### src/rtl/led_sequencer.sv
// led_sequencer: Avalon-MM slave that queues LED patterns in a FIFO and
// plays them onto the LED pins. Each pattern is held for a programmable
// dwell time, with optional recirculation of popped patterns for looping.
module led_sequencer #(
  parameter int          LED_W     = 10,
  parameter int          DEPTH     = 16,
  parameter logic [31:0] DWELL_RST = 32'd50_000_000
) (
  input  logic             clk,
  input  logic             reset,
  input  logic [1:0]       avs_address,
  input  logic             avs_write,
  input  logic [31:0]      avs_writedata,
  input  logic             avs_read,
  output logic [31:0]      avs_readdata,
  output logic             avs_waitrequest,
  output logic [LED_W-1:0] leds
);

  localparam int AW = $clog2(DEPTH);
  localparam int CW = AW + 1;

  typedef enum logic {IDLE, SHOW} state_t;

  // Pattern storage and FIFO bookkeeping
  logic [LED_W-1:0] fifo_mem [DEPTH];
  logic [AW-1:0]    wr_ptr_reg, rd_ptr_reg;
  logic [CW-1:0]    count_reg;

  // Control/status registers
  logic [31:0]      dwell_reg;
  logic             run_reg, loop_reg, ovf_reg;
  logic [31:0]      readdata_reg;

  // Playback state
  state_t           state_reg, state_next;
  logic [31:0]      cnt_reg, cnt_next;
  logic [LED_W-1:0] leds_reg, leds_next;

  // Decoded strobes and FIFO handshakes
  logic             wr_pat, wr_dwell, wr_ctrl, wr_stat, clear;
  logic             empty, full, pop, loop_push, cpu_push, push, ovf_set;
  logic [LED_W-1:0] head, push_data;
  logic [31:0]      dwell_load;
  logic [31:0]      rd_mux;

  assign wr_pat   = avs_write && (avs_address == 2'd0);
  assign wr_dwell = avs_write && (avs_address == 2'd1);
  assign wr_ctrl  = avs_write && (avs_address == 2'd2);
  assign wr_stat  = avs_write && (avs_address == 2'd3);
  // Clear has no storage: it acts on the edge that samples the CTRL write.
  assign clear    = wr_ctrl && avs_writedata[2];

  assign empty      = (count_reg == '0);
  assign full       = (count_reg == CW'(DEPTH));
  // Head is read combinationally so it can be shown on the pop edge itself.
  assign head       = fifo_mem[rd_ptr_reg];
  // A programmed dwell of 0 behaves like 1 (counter reloads to 0).
  assign dwell_load = (dwell_reg == 32'd0) ? 32'd0 : dwell_reg - 32'd1;

  // Next-state logic: pop the head when idle or when the dwell expires
  always_comb begin
    state_next = state_reg;
    cnt_next   = cnt_reg;
    leds_next  = leds_reg;
    pop        = 1'b0;
    if (clear) begin
      state_next = IDLE;
    end else begin
      case (state_reg)
        IDLE: begin
          if (run_reg && !empty) begin
            pop        = 1'b1;
            leds_next  = head;
            cnt_next   = dwell_load;
            state_next = SHOW;
          end
        end
        SHOW: begin
          if (cnt_reg != 32'd0) begin
            cnt_next = cnt_reg - 32'd1;
          end else if (run_reg && !empty) begin
            pop       = 1'b1;
            leds_next = head;
            cnt_next  = dwell_load;
          end else begin
            state_next = IDLE;
          end
        end
        default: state_next = IDLE;
      endcase
    end
  end

  // Loop recirculation owns the write port on a pop edge; a coinciding CPU
  // pattern write is stalled for that cycle instead of being dropped.
  assign loop_push       = pop && loop_reg;
  assign avs_waitrequest = wr_pat && loop_push;
  // A push alongside a pop is legal even when full.
  assign cpu_push        = wr_pat && !loop_push && !clear && (!full || pop);
  assign ovf_set         = wr_pat && !loop_push && full && !pop;
  assign push            = loop_push || cpu_push;
  assign push_data       = loop_push ? head : avs_writedata[LED_W-1:0];

  // FSM, counter and LED output registers
  always_ff @(posedge clk or posedge reset) begin
    if (reset) begin
      state_reg <= IDLE;
      cnt_reg   <= '0;
      leds_reg  <= '0;
    end else begin
      state_reg <= state_next;
      cnt_reg   <= cnt_next;
      leds_reg  <= leds_next;
    end
  end

  // Pattern storage; no reset so it maps onto plain RAM
  always_ff @(posedge clk) begin
    if (push && !clear) begin
      fifo_mem[wr_ptr_reg] <= push_data;
    end
  end

  // FIFO pointers and occupancy; clear beats any push or pop
  always_ff @(posedge clk or posedge reset) begin
    if (reset) begin
      wr_ptr_reg <= '0;
      rd_ptr_reg <= '0;
      count_reg  <= '0;
    end else if (clear) begin
      wr_ptr_reg <= '0;
      rd_ptr_reg <= '0;
      count_reg  <= '0;
    end else begin
      if (push) wr_ptr_reg <= wr_ptr_reg + AW'(1);
      if (pop)  rd_ptr_reg <= rd_ptr_reg + AW'(1);
      case ({push, pop})
        2'b10:   count_reg <= count_reg + CW'(1);
        2'b01:   count_reg <= count_reg - CW'(1);
        default: count_reg <= count_reg;
      endcase
    end
  end

  // Software-visible control registers and sticky overflow flag
  always_ff @(posedge clk or posedge reset) begin
    if (reset) begin
      dwell_reg <= DWELL_RST;
      run_reg   <= 1'b0;
      loop_reg  <= 1'b0;
      ovf_reg   <= 1'b0;
    end else begin
      if (wr_dwell) dwell_reg <= avs_writedata;
      if (wr_ctrl) begin
        run_reg  <= avs_writedata[0];
        loop_reg <= avs_writedata[1];
      end
      if (wr_stat)      ovf_reg <= 1'b0;
      else if (ovf_set) ovf_reg <= 1'b1;
    end
  end

  // Read-side register mux; unused bits stay zero
  always_comb begin
    rd_mux = '0;
    case (avs_address)
      2'd0: rd_mux[LED_W-1:0] = leds_reg;
      2'd1: rd_mux = dwell_reg;
      2'd2: rd_mux[1:0] = {loop_reg, run_reg};
      default: begin
        rd_mux[0]      = empty;
        rd_mux[1]      = full;
        rd_mux[2]      = (state_reg == SHOW);
        rd_mux[3]      = ovf_reg;
        rd_mux[8 +: CW] = count_reg;
      end
    endcase
  end

  // Read data register: latency 1, holds between reads
  always_ff @(posedge clk or posedge reset) begin
    if (reset) begin
      readdata_reg <= '0;
    end else if (avs_read) begin
      readdata_reg <= rd_mux;
    end
  end

  assign avs_readdata = readdata_reg;
  assign leds         = leds_reg;

endmodule

### config.mk
export PLATFORM = asap7
export DESIGN_NAME = led_sequencer
export DESIGN_NICKNAME = d
export VERILOG_FILES = /design/src/rtl/led_sequencer.sv
export SDC_FILE = /design/constraint.sdc
export NUM_CORES = 1
export LEC_CHECK = 0
export ABC_CLOCK_PERIOD_IN_PS = 438
export BUFFER_PORTS_ARGS = -buffer_cell BUFx3_ASAP7_75t_R
export CAP_MARGIN = 20
export CORE_MARGIN = 2
export CORE_UTILIZATION = 56
export CORNER = BC
export DETAILED_ROUTE_END_ITERATION = 7
export HOLD_SLACK_MARGIN = 3.0
export PLACE_DENSITY = 0.87
export RECOVER_POWER = 25
export SYNTH_ARGS = -nofsm -noshare
export SYNTH_HDL_FRONTEND = slang
export SYNTH_SLANG_ARGS = --single-unit
### constraint.sdc
# times in ps, capacitances in fF
create_clock -name clk -period 438 [get_ports clk]
set_clock_uncertainty 20 [all_clocks]
set_input_delay 87.6 -clock clk [delete_from_list [all_inputs] [get_ports clk]]
set_output_delay 87.6 -clock clk [all_outputs]
set_load 10 [all_outputs]
### asap7_excerpts/config.mk
# From asap7/config.mk (excerpt)
# A value set with ?= is a default, which the design's own settings replace.
export DONT_USE_CELLS          = *x1p*_ASAP7* *xp*_ASAP7*
export DONT_USE_CELLS          += SDF* ICG*
export PLACE_DENSITY ?= 0.60
export MIN_ROUTING_LAYER       ?= M2
export MIN_CLK_ROUTING_LAYER   ?= M4
export MAX_ROUTING_LAYER       ?= M7
### asap7_excerpts/tech.lef
# From asap7/lef/asap7_tech_1x_201209.lef (excerpt)
LAYER M2
  TYPE ROUTING ;
  DIRECTION HORIZONTAL ;
  WIDTH 0.018 ;
  PITCH 0.045 0.036 ;
END M2
LAYER M3
  TYPE ROUTING ;
  DIRECTION VERTICAL ;
  PITCH 0.036 ;
  WIDTH 0.018 ;
END M3
LAYER M4
  TYPE ROUTING ;
  DIRECTION HORIZONTAL ;
  PITCH 0.048 ;
  WIDTH 0.024 ;
END M4
LAYER M5
  TYPE ROUTING ;
  DIRECTION VERTICAL ;
  PITCH 0.048 ;
  WIDTH 0.024 ;
END M5
LAYER M6
  TYPE ROUTING ;
  DIRECTION HORIZONTAL ;
  PITCH 0.064 ;
  WIDTH 0.032 ;
END M6
LAYER M7
  TYPE ROUTING ;
  DIRECTION VERTICAL ;
  PITCH 0.064 ;
  WIDTH 0.032 ;
  TYPE ROUTING ;
  DIRECTION VERTICAL ;
END M7
# From asap7/lef/asap7sc7p5t_28_R_1x_220121a.lef (excerpt)
SITE asap7sc7p5t
  CLASS CORE ;
  SIZE 0.054 BY 0.270 ;
END asap7sc7p5t
### asap7_excerpts/setRC.tcl
# From asap7/setRC.tcl (excerpt)
# Resistance in kohm and capacitance in fF, per um of wire. Final timing uses extracted values instead.
set_layer_rc -layer M2 -resistance 4.62311E-02 -capacitance 1.84542E-01
set_layer_rc -layer M3 -resistance 3.63251E-02 -capacitance 1.53955E-01
set_layer_rc -layer M4 -resistance 2.03083E-02 -capacitance 1.89434E-01
set_layer_rc -layer M5 -resistance 1.93005E-02 -capacitance 1.71593E-01
set_layer_rc -layer M6 -resistance 1.18619E-02 -capacitance 1.76146E-01
set_layer_rc -layer M7 -resistance 1.25311E-02 -capacitance 1.47030E-01
set_wire_rc -signal -resistance 3.23151E-02 -capacitance 1.73323E-01
set_wire_rc -clock -resistance 5.13971E-02 -capacitance 1.44549E-01
### asap7_excerpts/cells.lib
/* Excerpt of the cell library that the flow read, with its values unchanged. It holds, for a
   selection of cell families, the type with the most instances after synthesis (run 1). It also
   covers part of the worst setup path after synthesis (run 1). Some of that path's arcs have their
   delay table, with only the index points near the path's slews and loads. The other tables are
   samples, cut to their first index points. All files have the units and conditions of the first.
   Other cells, attributes and tables are omitted. */
/* asap7/lib/NLDM/asap7sc7p5t_AO_RVT_FF_nldm_211120.lib.gz */
library (asap7sc7p5t_AO_RVT_FF_nldm_211120) {
  delay_model : table_lookup;
  capacitive_load_unit (1,ff);
  leakage_power_unit : "1pW";
  time_unit : "1ps";
  voltage_unit : "1V";
  nom_temperature : 0;
  nom_voltage : 0.77;
  operating_conditions (PVT_0P77V_0C) {
    process : 1;
    temperature : 0;
    voltage : 0.77;
  }
  cell (AO21x1_ASAP7_75t_R) {
    area : 0.08748;
    leakage_power () {
      value : 82.0151;
    }
    pin (Y) {
      direction : output;
      function : "(A1 * A2) + (B)";
    }
    pin (A1) {
      direction : input;
      capacitance : 0.620008;
    }
    pin (A2) {
      direction : input;
      capacitance : 0.634173;
    }
    pin (B) {
      direction : input;
      capacitance : 0.634463;
    }
  }
}
/* asap7/lib/NLDM/asap7sc7p5t_INVBUF_RVT_FF_nldm_220122.lib.gz */
library (asap7sc7p5t_INVBUF_RVT_FF_nldm_211120) {
  lu_table_template (delay_template_7x7_x1) {
    variable_1 : input_net_transition;
    variable_2 : total_output_net_capacitance;
  }
  cell (BUFx2_ASAP7_75t_R) {
    area : 0.0729;
    pin (Y) {
      direction : output;
      function : "A";
      timing () {
        related_pin : "A";
        timing_sense : positive_unate;
        timing_type : combinational;
        cell_rise (delay_template_7x7_x1) {
          index_1 ("5, 10");
          index_2 ("5.76, 11.52, 23.04");
          values ( \
            "19.2469, 27.0069, 42.2618", \
            "20.7855, 28.5441, 43.7948" \
          );
        }
      }
    }
    pin (A) {
      direction : input;
      capacitance : 0.577042;
    }
  }
  cell (BUFx3_ASAP7_75t_R) {
    area : 0.08748;
    pin (Y) {
      direction : output;
      function : "A";
      timing () {
        related_pin : "A";
        timing_sense : positive_unate;
        timing_type : combinational;
        cell_rise (delay_template_7x7_x1) {
          index_1 ("5, 10, 20, 40");
          index_2 ("5.76, 11.52");
          values ( \
            "16.1685, 21.4832", \
            "17.6644, 22.9715", \
            "20.3944, 25.6585", \
            "24.0605, 29.4169" \
          );
        }
      }
    }
    pin (A) {
      direction : input;
      capacitance : 0.693513;
    }
  }
  cell (INVx1_ASAP7_75t_R) {
    area : 0.04374;
    leakage_power () {
      value : 32.6162;
    }
    pin (Y) {
      direction : output;
      function : "!A";
      timing () {
        related_pin : "A";
        timing_sense : negative_unate;
        timing_type : combinational;
        cell_rise (delay_template_7x7_x1) {
          index_1 ("5, 10, 20");
          index_2 ("2.88, 5.76");
          values ( \
            "10.9386, 18.4988", \
            "12.5882, 20.1878", \
            "16.0743, 23.6779" \
          );
        }
      }
    }
    pin (A) {
      direction : input;
      capacitance : 0.683716;
    }
  }
}
/* asap7/lib/NLDM/asap7sc7p5t_SIMPLE_RVT_FF_nldm_211120.lib.gz */
library (asap7sc7p5t_SIMPLE_RVT_FF_nldm_250407) {
  lu_table_template (delay_template_7x7) {
    variable_1 : input_net_transition;
    variable_2 : total_output_net_capacitance;
  }
  cell (AND2x2_ASAP7_75t_R) {
    area : 0.08748;
    cell_leakage_power : 91.3895;
    leakage_power () {
      value : 91.3895;
    }
    pin (Y) {
      direction : output;
      function : "(A * B)";
      timing () {
        related_pin : "A";
        timing_sense : positive_unate;
        timing_type : combinational;
        cell_rise (delay_template_7x7) {
          index_1 ("20, 40");
          index_2 ("1.44, 2.88");
          values ( \
            "17.3846, 19.9057", \
            "19.8962, 22.4671" \
          );
        }
      }
      timing () {
        related_pin : "B";
        timing_sense : positive_unate;
        timing_type : combinational;
        cell_rise (delay_template_7x7) {
          index_1 ("20, 40");
          index_2 ("2.88, 5.76");
          values ( \
            "21.1732, 25.5252", \
            "24.7497, 29.1523" \
          );
        }
      }
    }
    pin (A) {
      direction : input;
      capacitance : 0.565527;
    }
    pin (B) {
      direction : input;
      capacitance : 0.577011;
    }
  }
  cell (AND4x1_ASAP7_75t_R) {
    area : 0.10206;
    pin (Y) {
      direction : output;
      function : "(A * B * C * D)";
      timing () {
        related_pin : "D";
        timing_sense : positive_unate;
        timing_type : combinational;
        cell_rise (delay_template_7x7) {
          index_1 ("5, 10, 20, 40");
          index_2 ("5.76, 11.52, 23.04");
          values ( \
            "37.665, 53.196, 83.5155", \
            "38.2563, 53.791, 84.1086", \
            "39.2961, 54.8279, 85.1505", \
            "40.9674, 56.5559, 86.8762" \
          );
        }
      }
    }
    pin (A) {
      direction : input;
      capacitance : 0.65759;
    }
    pin (B) {
      direction : input;
      capacitance : 0.613859;
    }
    pin (C) {
      direction : input;
      capacitance : 0.612111;
    }
    pin (D) {
      direction : input;
      capacitance : 0.630056;
    }
  }
  cell (NAND2x1_ASAP7_75t_R) {
    area : 0.08748;
    cell_leakage_power : 73.0228;
    leakage_power () {
      value : 73.0228;
    }
    pin (Y) {
      direction : output;
      function : "(!A) + (!B)";
    }
    pin (A) {
      direction : input;
      capacitance : 1.07898;
    }
    pin (B) {
      direction : input;
      capacitance : 1.08055;
    }
  }
  cell (OR4x1_ASAP7_75t_R) {
    area : 0.10206;
    pin (Y) {
      direction : output;
      function : "(A) + (B) + (C) + (D)";
      timing () {
        related_pin : "B";
        timing_sense : positive_unate;
        timing_type : combinational;
        cell_rise (delay_template_7x7) {
          index_1 ("20, 40");
          index_2 ("0.72, 1.44, 2.88");
          values ( \
            "14.2712, 16.3854, 20.3366", \
            "17.0743, 19.2072, 23.158" \
          );
        }
      }
    }
    pin (A) {
      direction : input;
      capacitance : 0.65693;
    }
    pin (B) {
      direction : input;
      capacitance : 0.613645;
    }
    pin (C) {
      direction : input;
      capacitance : 0.612334;
    }
    pin (D) {
      direction : input;
      capacitance : 0.630443;
    }
  }
}
/* asap7/lib/NLDM/asap7sc7p5t_SEQ_RVT_FF_nldm_220123.lib */
library (asap7sc7p5t_SEQ_RVT_FF_nldm_220123) {
  power_lut_template (passive_power_template_7x1) {
    variable_1 : input_transition_time;
  }
  cell (DFFHQNx1_ASAP7_75t_R) {
    area : 0.2916;
    leakage_power () {
      value : 150.698;
    }
    pin (QN) {
      direction : output;
      function : "IQN";
    }
    pin (CLK) {
      direction : input;
      capacitance : 0.52201;
      internal_power () {
        when : "(!D * !QN)";
        fall_power (passive_power_template_7x1) {
          index_1 ("5, 10, 20");
          values ( \
            "0.729938, 0.724046, 0.718802" \
          );
        }
      }
    }
    pin (D) {
      direction : input;
      capacitance : 0.62135;
    }
    ff (IQN,IQNN) {
      clocked_on : "CLK";
      next_state : "!D";
    }
  }
}
# After elaboration in Yosys (flattened, before gate mapping)
# Memories as Yosys holds them, arrays and structs flattened.
# Index checks and enable logic that the tools add are counted.
dict set report op_classes {
  n_reduce_logical 31
  bitwise 2
  n_mux 31
  eq_ne 7
  addsub 6
}
# op count
set op_table {}
lappend op_table {{32-bit two-way mux} 3}
lappend op_table {{32-bit one-hot mux with 2 select lines} 1}
lappend op_table {{32-bit by 1-bit subtractor with 32-bit output, second input constant} 2}
lappend op_table {{32-bit logical NOT} 1}
lappend op_table {{32-bit nonzero test} 1}
lappend op_table {{10-bit two-way mux} 3}
lappend op_table {{10-bit one-hot mux with 2 select lines} 1}
lappend op_table {{19-bit two-way mux} 1}
lappend op_table {{2-bit one-hot mux with 3 select lines} 3}
lappend op_table {{4-bit two-way mux} 4}
lappend op_table {{1-bit logical AND} 14}
lappend op_table {{5-bit one-hot mux with 2 select lines} 1}
lappend op_table {{1-bit two-way mux} 9}
lappend op_table {{4-bit by 1-bit adder with 4-bit output, second input constant} 2}
lappend op_table {{4-bit one-hot mux with 2 select lines} 1}
lappend op_table {{2-bit == test, second input constant} 3}
lappend op_table {{3-bit one-hot mux with 2 select lines} 1}
lappend op_table {{2-bit nonzero test} 3}
lappend op_table {{5-bit by 1-bit adder with 5-bit output, second input constant} 1}
lappend op_table {{5-bit == test, second input constant} 1}
lappend op_table {{1-bit logical NOT} 5}
lappend op_table {{5-bit logical NOT} 1}
lappend op_table {{5-bit two-way mux} 1}
lappend op_table {{5-bit by 1-bit subtractor with 5-bit output, second input constant} 1}
lappend op_table {{9 further kinds} 13}
dict set report word_totals {
  out_inout_bits 43
  register_bits 123
  ram_bits 160
  elab_cells 89
  mem_count 1
  input_bits 38
}
# name words word_bits read_ports rd_clocked_by_memory_dff write_ports line_no
set mem_list {}
lappend mem_list {fifo_mem 16 10 1 0 1 26} ;# logic [LED_W-1:0] fifo_mem [DEPTH];

# Longest topological paths before layout
# Gate-level depths: netlist (run 1).
dict set report logic_depth {
  ltp_word 16
  mapped_depth 13
  ltp_nobuf 11
}

# Worst setup path before layout (run 1)
# Ideal clock, no wire load.
dict set report synth_path {
  path_kind {input-to-output}
  start {in avs_address[1]}
  end {out avs_waitrequest}
  path_buffers 2
  cell_stages 7
  required_ps 330.4
  slack_ps 82.6
  arrival_ps 247.8
  path_cell_list {INVx1 -> OR4x1 -> BUFx2 -> AND2x2 -> BUFx3 -> AND2x2 -> AND4x1}
}
dict set report synth_between {
  elab_chain_cells 6
  elab_cells_between_ends 8
  cone_classes {eq/ne: 1; mux: 1; reduce/logical: 6}
}
# item line_no
set synth_lines {}
lappend synth_lines {{start, declared} 11} ;# input logic [1:0] avs_address,
lappend synth_lines {{2-bit == test} 49} ;# assign wr_ctrl = avs_write && (avs_address == 2'd2);
lappend synth_lines {{1-bit logical AND} 49}
lappend synth_lines {{1-bit logical AND} 52} ;# assign clear = wr_ctrl && avs_writedata[2];
lappend synth_lines {{1-bit two-way mux} 67} ;# if (clear) begin
lappend synth_lines {{1-bit logical AND} 97} ;# assign loop_push = pop && loop_reg;
lappend synth_lines {{1-bit logical AND *} 98} ;# assign avs_waitrequest = wr_pat && loop_push;
lappend synth_lines {{end, declared} 16} ;# output logic avs_waitrequest,
# Mark *: on every way between the ends. The rest lies on a longest branch, timed or not.

# Final worst setup path (run 1)
dict set report layout_path {
  start {reg count_reg[2]}
  end {out avs_waitrequest}
}
dict set report layout_between {
  elab_chain_cells 9
}
# item line_no
set layout_lines {}
lappend layout_lines {{start, declared} 28} ;# logic [CW-1:0] count_reg;
lappend layout_lines {{start signal, assigned} 139} ;# 2'b10: count_reg <= count_reg + CW'(1);
lappend layout_lines {{start signal, assigned} 140} ;# 2'b01: count_reg <= count_reg - CW'(1);
lappend layout_lines {{start signal, assigned} 141} ;# default: count_reg <= count_reg;
lappend layout_lines {{5-bit logical NOT *} 54} ;# assign empty = (count_reg == '0);
lappend layout_lines {{1-bit logical NOT *} {72, 82}}
lappend layout_lines {{1-bit logical AND *} {72, 82}}
lappend layout_lines {{1-bit two-way mux *} {72, 82}}
lappend layout_lines {{1-bit two-way mux} 80} ;# if (cnt_reg != 32'd0) begin
lappend layout_lines {{1-bit one-hot mux with 2 select lines *} 70} ;# case (state_reg)
lappend layout_lines {{1-bit two-way mux *} 67}
lappend layout_lines {{1-bit logical AND *} 97}
lappend layout_lines {{1-bit logical AND *} 98}
# Marked as above.

# Use of the excerpt's cells after synthesis (run 1)
# cell_type count total_area_um2
set synth_cells_by_type {}
lappend synth_cells_by_type {INVx1 170 7.436}
lappend synth_cells_by_type {DFFHQNx1 160 46.656}
lappend synth_cells_by_type {NAND2x1 155 13.559}
lappend synth_cells_by_type {AO21x1 138 12.072}
lappend synth_cells_by_type {AND2x2 100 8.748}
lappend synth_cells_by_type {BUFx2 83 6.051}
lappend synth_cells_by_type {BUFx3 29 2.537}
lappend synth_cells_by_type {AND4x1 28 2.858}
lappend synth_cells_by_type {OR4x1 7 0.714}
lappend synth_cells_by_type {{types not in the excerpt (33)} 801 123.376}
lappend synth_cells_by_type {{all cells} 1671 224.007}

# Cell delays on the worst setup path before layout (run 1)
# Ideal clock, no wire load.
dict set report synth_launch {
  path_kind {input-to-output}
  port_arrival_ps 87.6
}
# cell_type arc edges in_slew_ps fanout output_load_fF cell_delay_ps t_out_ps
set synth_arcs {}
lappend synth_arcs {INVx1 {A to Y} {fall to rise} 0.0 5 3.99 12.2 99.8}
lappend synth_arcs {OR4x1 {B to Y} {rise to rise} 24.8 1 0.58 14.5 114.3}
lappend synth_arcs {BUFx2 {A to Y} {rise to rise} 6.5 8 5.82 19.8 134.1}
lappend synth_arcs {AND2x2 {A to Y} {rise to rise} 20.1 2 1.84 18.1 152.2}
lappend synth_arcs {BUFx3 {A to Y} {rise to rise} 10.2 10 10.84 22.4 174.6}
lappend synth_arcs {AND2x2 {B to Y} {rise to rise} 24.6 6 3.55 23.0 197.6}
lappend synth_arcs {AND4x1 {D to Y} {rise to rise} 14.9 1 10.00 50.2 247.8}
dict set report synth_capture {
  arrival_ps 247.8
  required_ps 330.4
  slack_ps 82.6
}

==> results.md, run 1 <==
- Status: finished with violations
- Failing checks: capacitance limit, slew limit
- DRT antenna net count: 0
- Num CTS Buffers: 34
- Hold Startpoint: avs_writedata[13]
- Max reg flops: 160
- Synthesized area: about 220 sq um
- Worst path required time: 330 ps
- WP depth: 6
- Period utilisation layout: between 90% and 100%
- Number of nets in the layout: ~1900
- Most frequent cells in the layout: INVx1, DFFHQNx1, NAND2x1, AO21x1
- Setup_tns: 0 ps
- Setup CP Type: register to primary output
- Initial core utilization: a little under three fifths
- Synth Instances: about 1700
- Final Util: about three fifths
- Clk pin slew, worst setup/hold paths: approximately 12 ps
- Clock buffer depth: 3
- Worst-path fanout max: 15
- Synth Register Bits: around 280
- Die H: approximately 24 um
- Slew HR: -51.79%
- Sequence of cells on the critical path: AND5x1 > NOR2x1 > AND2x2 > AND2x4 > AND4x1 > BUFx3
- GR Layer Usage M2: a little under a quarter
- Register area share after synthesis: between 40% and 50%
- Routability congestion estimate: a little under 0.6
- Hold EP: dwell_reg[13]
- Cell family with most CP delay: simple AND/OR/NAND/NOR gates
- First-pass iteration count of the detailed router: 4
- YS warnings: 1
- GR Util M3: 20.37%
- Crit path buf inv count: 1
- Most common cell after layout, fill and taps aside: INVx1
- RSZ-0062 raised after global routing: no
- R2r setup slk: between 60 and 70 ps
- Startpoint types: register
- Routed wire length: between 4 and 5 mm
- Total chip power: 4482 uW
- Global route overflow: 0
- Die Wd: between 20 and 25 um
- Via-to-Cell Ratio: between 8 and 9
- Most flops, register: fifo_mem
- Achievable Freq: 2.374 GHz
- Vias in the first global route: roughly 14000
- Drt wl/cell: 2.475 um
- Post-synthesis average cell area: about 0.13 sq um
- CTS Sinks: about 280
- Core Box Area: 392.7 sq um
- H-tree depth: 2
- Max cap viols: 1
- Root Buffer: BUFx4
- Hold WS: between 7 and 8 ps
- Hold Path Depth: 2
- TritonCTS clock tree: done
- Worst min path class: input pin to register
- Measured slew at the worst slew-check pin: between 400 and 500 ps
- Ant diodes: 0
- Gr busiest metal: M2
- Die area: 576.0 sq um
- Core Rows: 73
- Pleak: ~0.14 uW
- GRT Total Usage: 9.904%
- Crit-path slowest cell: DFFASRHQNx1
- Maximum vdd drop: 6.203 mV
- Share of cells above drive strength 1: roughly 31%
- First-pass GRT wire length: 7.556 mm
- Largest stage delay, worst path: 60 ps
- Via count: 15950
- I/O pin count: 81
- Final setup viols: 0
- M4 Usage GRT: under 10%
- Nature of the critical path endpoint: primary output
- R2r endpoint: cnt_reg[20]
- Crit path time final: 421.2 ps
- Post-route DRC: 0
- Port buffer count: 80
- Worst EP arrival: between 300 and 400 ps
- Synth cell types: 42
- Reg-to-reg startpoint: cnt_reg[12]
- Area grow syn2layout: 7.934%
- Endpoints failing hold: 0
- Final Max Tran Viols: a little over 60
- Dpl hpwl: approximately 3.4 mm
- Largest net degree at the start of global routing: just under 70
- Pwr/cell area: between 15000 and 20000 nW/um^2
- First-iteration detailed-routing DRC count: 432
- Filler cell count: 1852
- Clk Latency, worst-skew pair: 73 ps
- R2R cell count: 8
==> stage by stage <==
step | worst slack (ps) | area, sq um | std cells
after floorplan | 82.58 | 229.4 | 1793
after global placement | 63.89 | 232.6 | 1919
after detailed placement | 61.14 | 232.6 | 1919
after CTS | 5.038 | 241.4 | 1980
after global routing | 7.528 | 241.8 | 1986
final | 16.83 | 241.8 | 1986
==> layer usage <==
metal,share of wire [%],wire [um]
M4,13,652
M3,50,2475
M5,3.3,160
M7,0,0
M6,0,0
M2,33,1628
==> synth_stat cells, drive strengths merged <==
master | instances | area [sq um]
OR4 | 7 | 0.7144
AO22 | 7 | 0.9185
OAI22 | 30 | 4.374
OR2 | 13 | 1.137
AO31 | 10 | 2.333
NOR2 | 98 | 8.573
AO221 | 15 | 2.187
FA | 2 | 0.4082
DFFHQN | 160 | 46.66
OA31 | 9 | 1.968
AO32 | 4 | 0.4666
BUF | 127 | 10.66
NAND3 | 9 | 1.443
AOI22 | 5 | 0.7290
INV | 172 | 7.552
DFFASRHQN | 123 | 46.63
AO21 | 173 | 15.64
AND4 | 30 | 3.091
AND5 | 10 | 1.516
OA211 | 98 | 11.43
OR3 | 60 | 5.249
OAI21 | 8 | 0.9331
AND2 | 104 | 9.331
AOI21 | 54 | 6.299
AND3 | 67 | 5.978
OR5 | 2 | 0.2333
AOI211 | 1 | 0.1750
XNOR2 | 25 | 4.010
OA21 | 85 | 8.675
NAND2 | 157 | 13.85
XOR2 | 5 | 0.8019
TIEHI | 1 | 0.04374
==> layout make-up <==
class                      count  area, sq um  area share (%)
multi-input combinational   1088        112.5           46.55
tie                          123        5.380           2.225
tap                          146        4.257           1.761
timing repair buffer         113        9.973           4.125
clock buffer                  59        8.675           3.588
sequential                   283        93.28           38.58
inverter                     172        7.552           3.124
clock inverter                 2       0.1166         0.04824
==> worst max-delay path by stage <==
stage / from / end / slack [ps]
after global placement: avs_address[1] / avs_waitrequest / 64
after CTS: count_reg[3] / avs_waitrequest / 5
after global routing: count_reg[2] / avs_waitrequest / 8
after floorplan: avs_address[1] / avs_waitrequest / 83
final: count_reg[2] / avs_waitrequest / 17
after detailed placement: avs_address[0] / avs_waitrequest / 61
==> what timing repair did <==
item,4_1_cts,5_1_grt
endpoints found under the hold margin,0,4
setup buffers,0,2
endpoints found under the setup margin,0,1
hold buffers,0,4
resized for setup,0,1
==> power breakdown <==
part           internal [uW]  switching, uW
Combinational            892            867
Sequential              1550            326
Clock                    490            356
==> cell families (layout without fill, tap and decap cells) <==
kind of cell               Yosys count  in the layout  synth area share (%)
AOI/OAI and AO/OA                  499            499                 25.06
xor gates and xnor gates            30             30                 2.148
adders and majority gates            2              2                0.1822
buffers and inverters              299            346                 8.129
DFF                                283            283                 41.64
other                                1            123               0.01953
and+or+nand+nor                    557            557                 22.82
No activity file was read; power rests on OpenSTA's default activity.
==> inputs of run 2 (changes only) <==
- CTS_CLUSTER_SIZE: unset -> 24
- RECOVER_POWER: 25 -> 50
==> results.md, run 2 (synthesized netlist as in run 1, its figures left out) <==
- Area grow syn2layout: 7.615%
- Achievable Freq: between 2 and 2.5 GHz
- Worst path required time: 330 ps
- Sequential share of power: around two fifths
- Global route overflow: 0
- Worst EP arrival: between 300 and 400 ps
- Hold Startpoint: avs_writedata[13]
- Clock network power share: a little under a fifth
- Maximum vdd drop: 6.191 mV
- Switching pwr: 1548 uW
- Clk pin slew, worst setup/hold paths: between 10 and 15 ps
- Worst-path fanout max: 15
- Ant diodes: 0
- Drt wl/cell: 2.479 um
- Gate power share: about two fifths
- Most common cell after layout, fill and taps aside: INVx1
- Final setup viols: 0
- R2R cell count: 8
- Num CTS Buffers: 34
- DRT antenna net count: 0
- Clock buffer depth: 3
- Reg-to-reg startpoint: cnt_reg[12]
- Pwr/cell area: around 19000 nW/um^2
- Endpoints failing hold: 0
- Pre-CTS setup slack: between 60 and 70 ps
- Hold Path Depth: 2
- Setup_tns: 0 ps
- Die Wd: approximately 24 um
- H-tree depth: 2
- Flip-flop and latch area: between 90 and 100 sq um
- Filler cell count: between 1500 and 2000
- Vias in the first global route: between 10000 and 15000
- Clk Latency, worst-skew pair: 74 ps
- Hold WS: around 7.4 ps
- Setup CP Type: register to primary output
- Area of the multi-input gates: ~110 sq um
- Largest net degree at the start of global routing: 68
- First-pass iteration count of the detailed router: 4
- Slew HR: -50.42%
- First-iteration detailed-routing DRC count: 419
- Final worst slack: approximately 16 ps
- Failing checks: capacitance limit, slew limit
- Via count: around 16000
- Most flops, register: fifo_mem
- Pleak: ~0.14 uW
- GRT Total Usage: under 10%
- Final Max Tran Viols: 62
- Most frequent cells in the layout: INVx1, DFFHQNx1, NAND2x1, AO21x1
- Routed wire length: 4.924 mm
- TritonCTS clock tree: done
- Number of nets in the layout: ~1900
- Startpoint types: register
- R2r setup slk: 63 ps
- I/O pin count: 81
- Status: finished with violations
- Sw frac: 34.62%
- RSZ-0062 raised after global routing: no
- Max cap viols: 1
- Nature of the critical path endpoint: primary output
- Root Buffer: BUFx4
- Initial core utilization: a little under three fifths
- Post-route DRC: 0
- Share of cells above drive strength 1: around 31%
- CTS Sinks: approximately 280
- Power Internal: 2923 uW
- Period utilisation layout: 96.30%
- Via-to-Cell Ratio: between 8 and 9
- Crit path time final: roughly 420 ps
- Max reg flops: 160
- R2r endpoint: cnt_reg[20]
- Worst min path class: input pin to register
- Port buffer count: 80
- Routability congestion estimate: just under 0.6
- Core Box Area: slightly below 400 sq um
- First-pass GRT wire length: 7.556 mm
- Hold EP: dwell_reg[13]
- Die area: approximately 580 sq um
- Measured slew at the worst slew-check pin: a little under 500 ps
- Die H: ~24 um
- Final Util: 61.38%
- Core Rows: 73
- Dpl hpwl: 3.394 mm
[run 2: critical path, cell delays in order (launching register included)]
cell	delay, ps
DFFASRHQNx1	60
AND5x1	33
NOR2x1	25
AND2x2	39
AND2x4	30
AND4x1	25
BUFx3	22
[run 2: power groups by stage]
| stage | Clock (uW) | Combinational, uW | Sequential [uW] |
|---|---|---|---|
| after floorplan | 0 | 1610 | 1820 |
| after global placement | 0 | 1710 | 1890 |
| after detailed placement | 0 | 1740 | 1900 |
| after CTS | 847 | 1750 | 1870 |
| after global routing | 879 | 1820 | 1890 |
| final | 847 | 1750 | 1880 |
[run 2: through the flow]
| step | cells | power (uW) | instance area, sq um |
|---|---|---|---|
| 4_1_cts | 1980 | 4464 | 241.4 |
| 2_1_floorplan | 1793 | 3427 | 229.4 |
| 5_1_grt | 1986 | 4590 | 241.1 |
| 3_3_place_gp | 1919 | 3604 | 232.6 |
| 6_report | 1986 | 4471 | 241.1 |
| 3_5_place_dp | 1919 | 3634 | 232.6 |
[run 2: area by class of cell]
class                      instances  area share (%)
sequential                       283           38.70
multi-input combinational       1088           46.68
tap                              146           1.766
inverter                         172           3.133
clock buffer                      59           3.599
clock inverter                     2         0.04839
tie                              123           2.232
timing repair buffer             113           3.847
[run 2: how the worst max path moves through the flow]
stage	startpoint	end	cells after the start
after floorplan	avs_address[1]	avs_waitrequest	7
after global placement	avs_address[1]	avs_waitrequest	7
after detailed placement	avs_address[0]	avs_waitrequest	6
after CTS	count_reg[3]	avs_waitrequest	6
after global routing	count_reg[2]	avs_waitrequest	6
final	count_reg[2]	avs_waitrequest	6
[run 2: timing repair]
| item | in CTS | in global routing |
|---|---|---|
| hold buffers | 0 | 4 |
| endpoints found under the hold margin | 0 | 4 |
| gates resized for setup | 0 | 1 |
| setup buffers | 0 | 2 |
| endpoints found under the setup margin | 0 | 1 |
[run 2: metal layers]
layer  share of wire, %  up-vias  track usage, %  wire [um]
M1                    -     5840               -          -
M2                   33     8618           23.04       1627
M3                   50     1320           20.37       2480
M4                   13      156           2.525        663
M5                  3.1        0           2.176        152
M6                    0        0               0          0
M7                    0        -               0          0
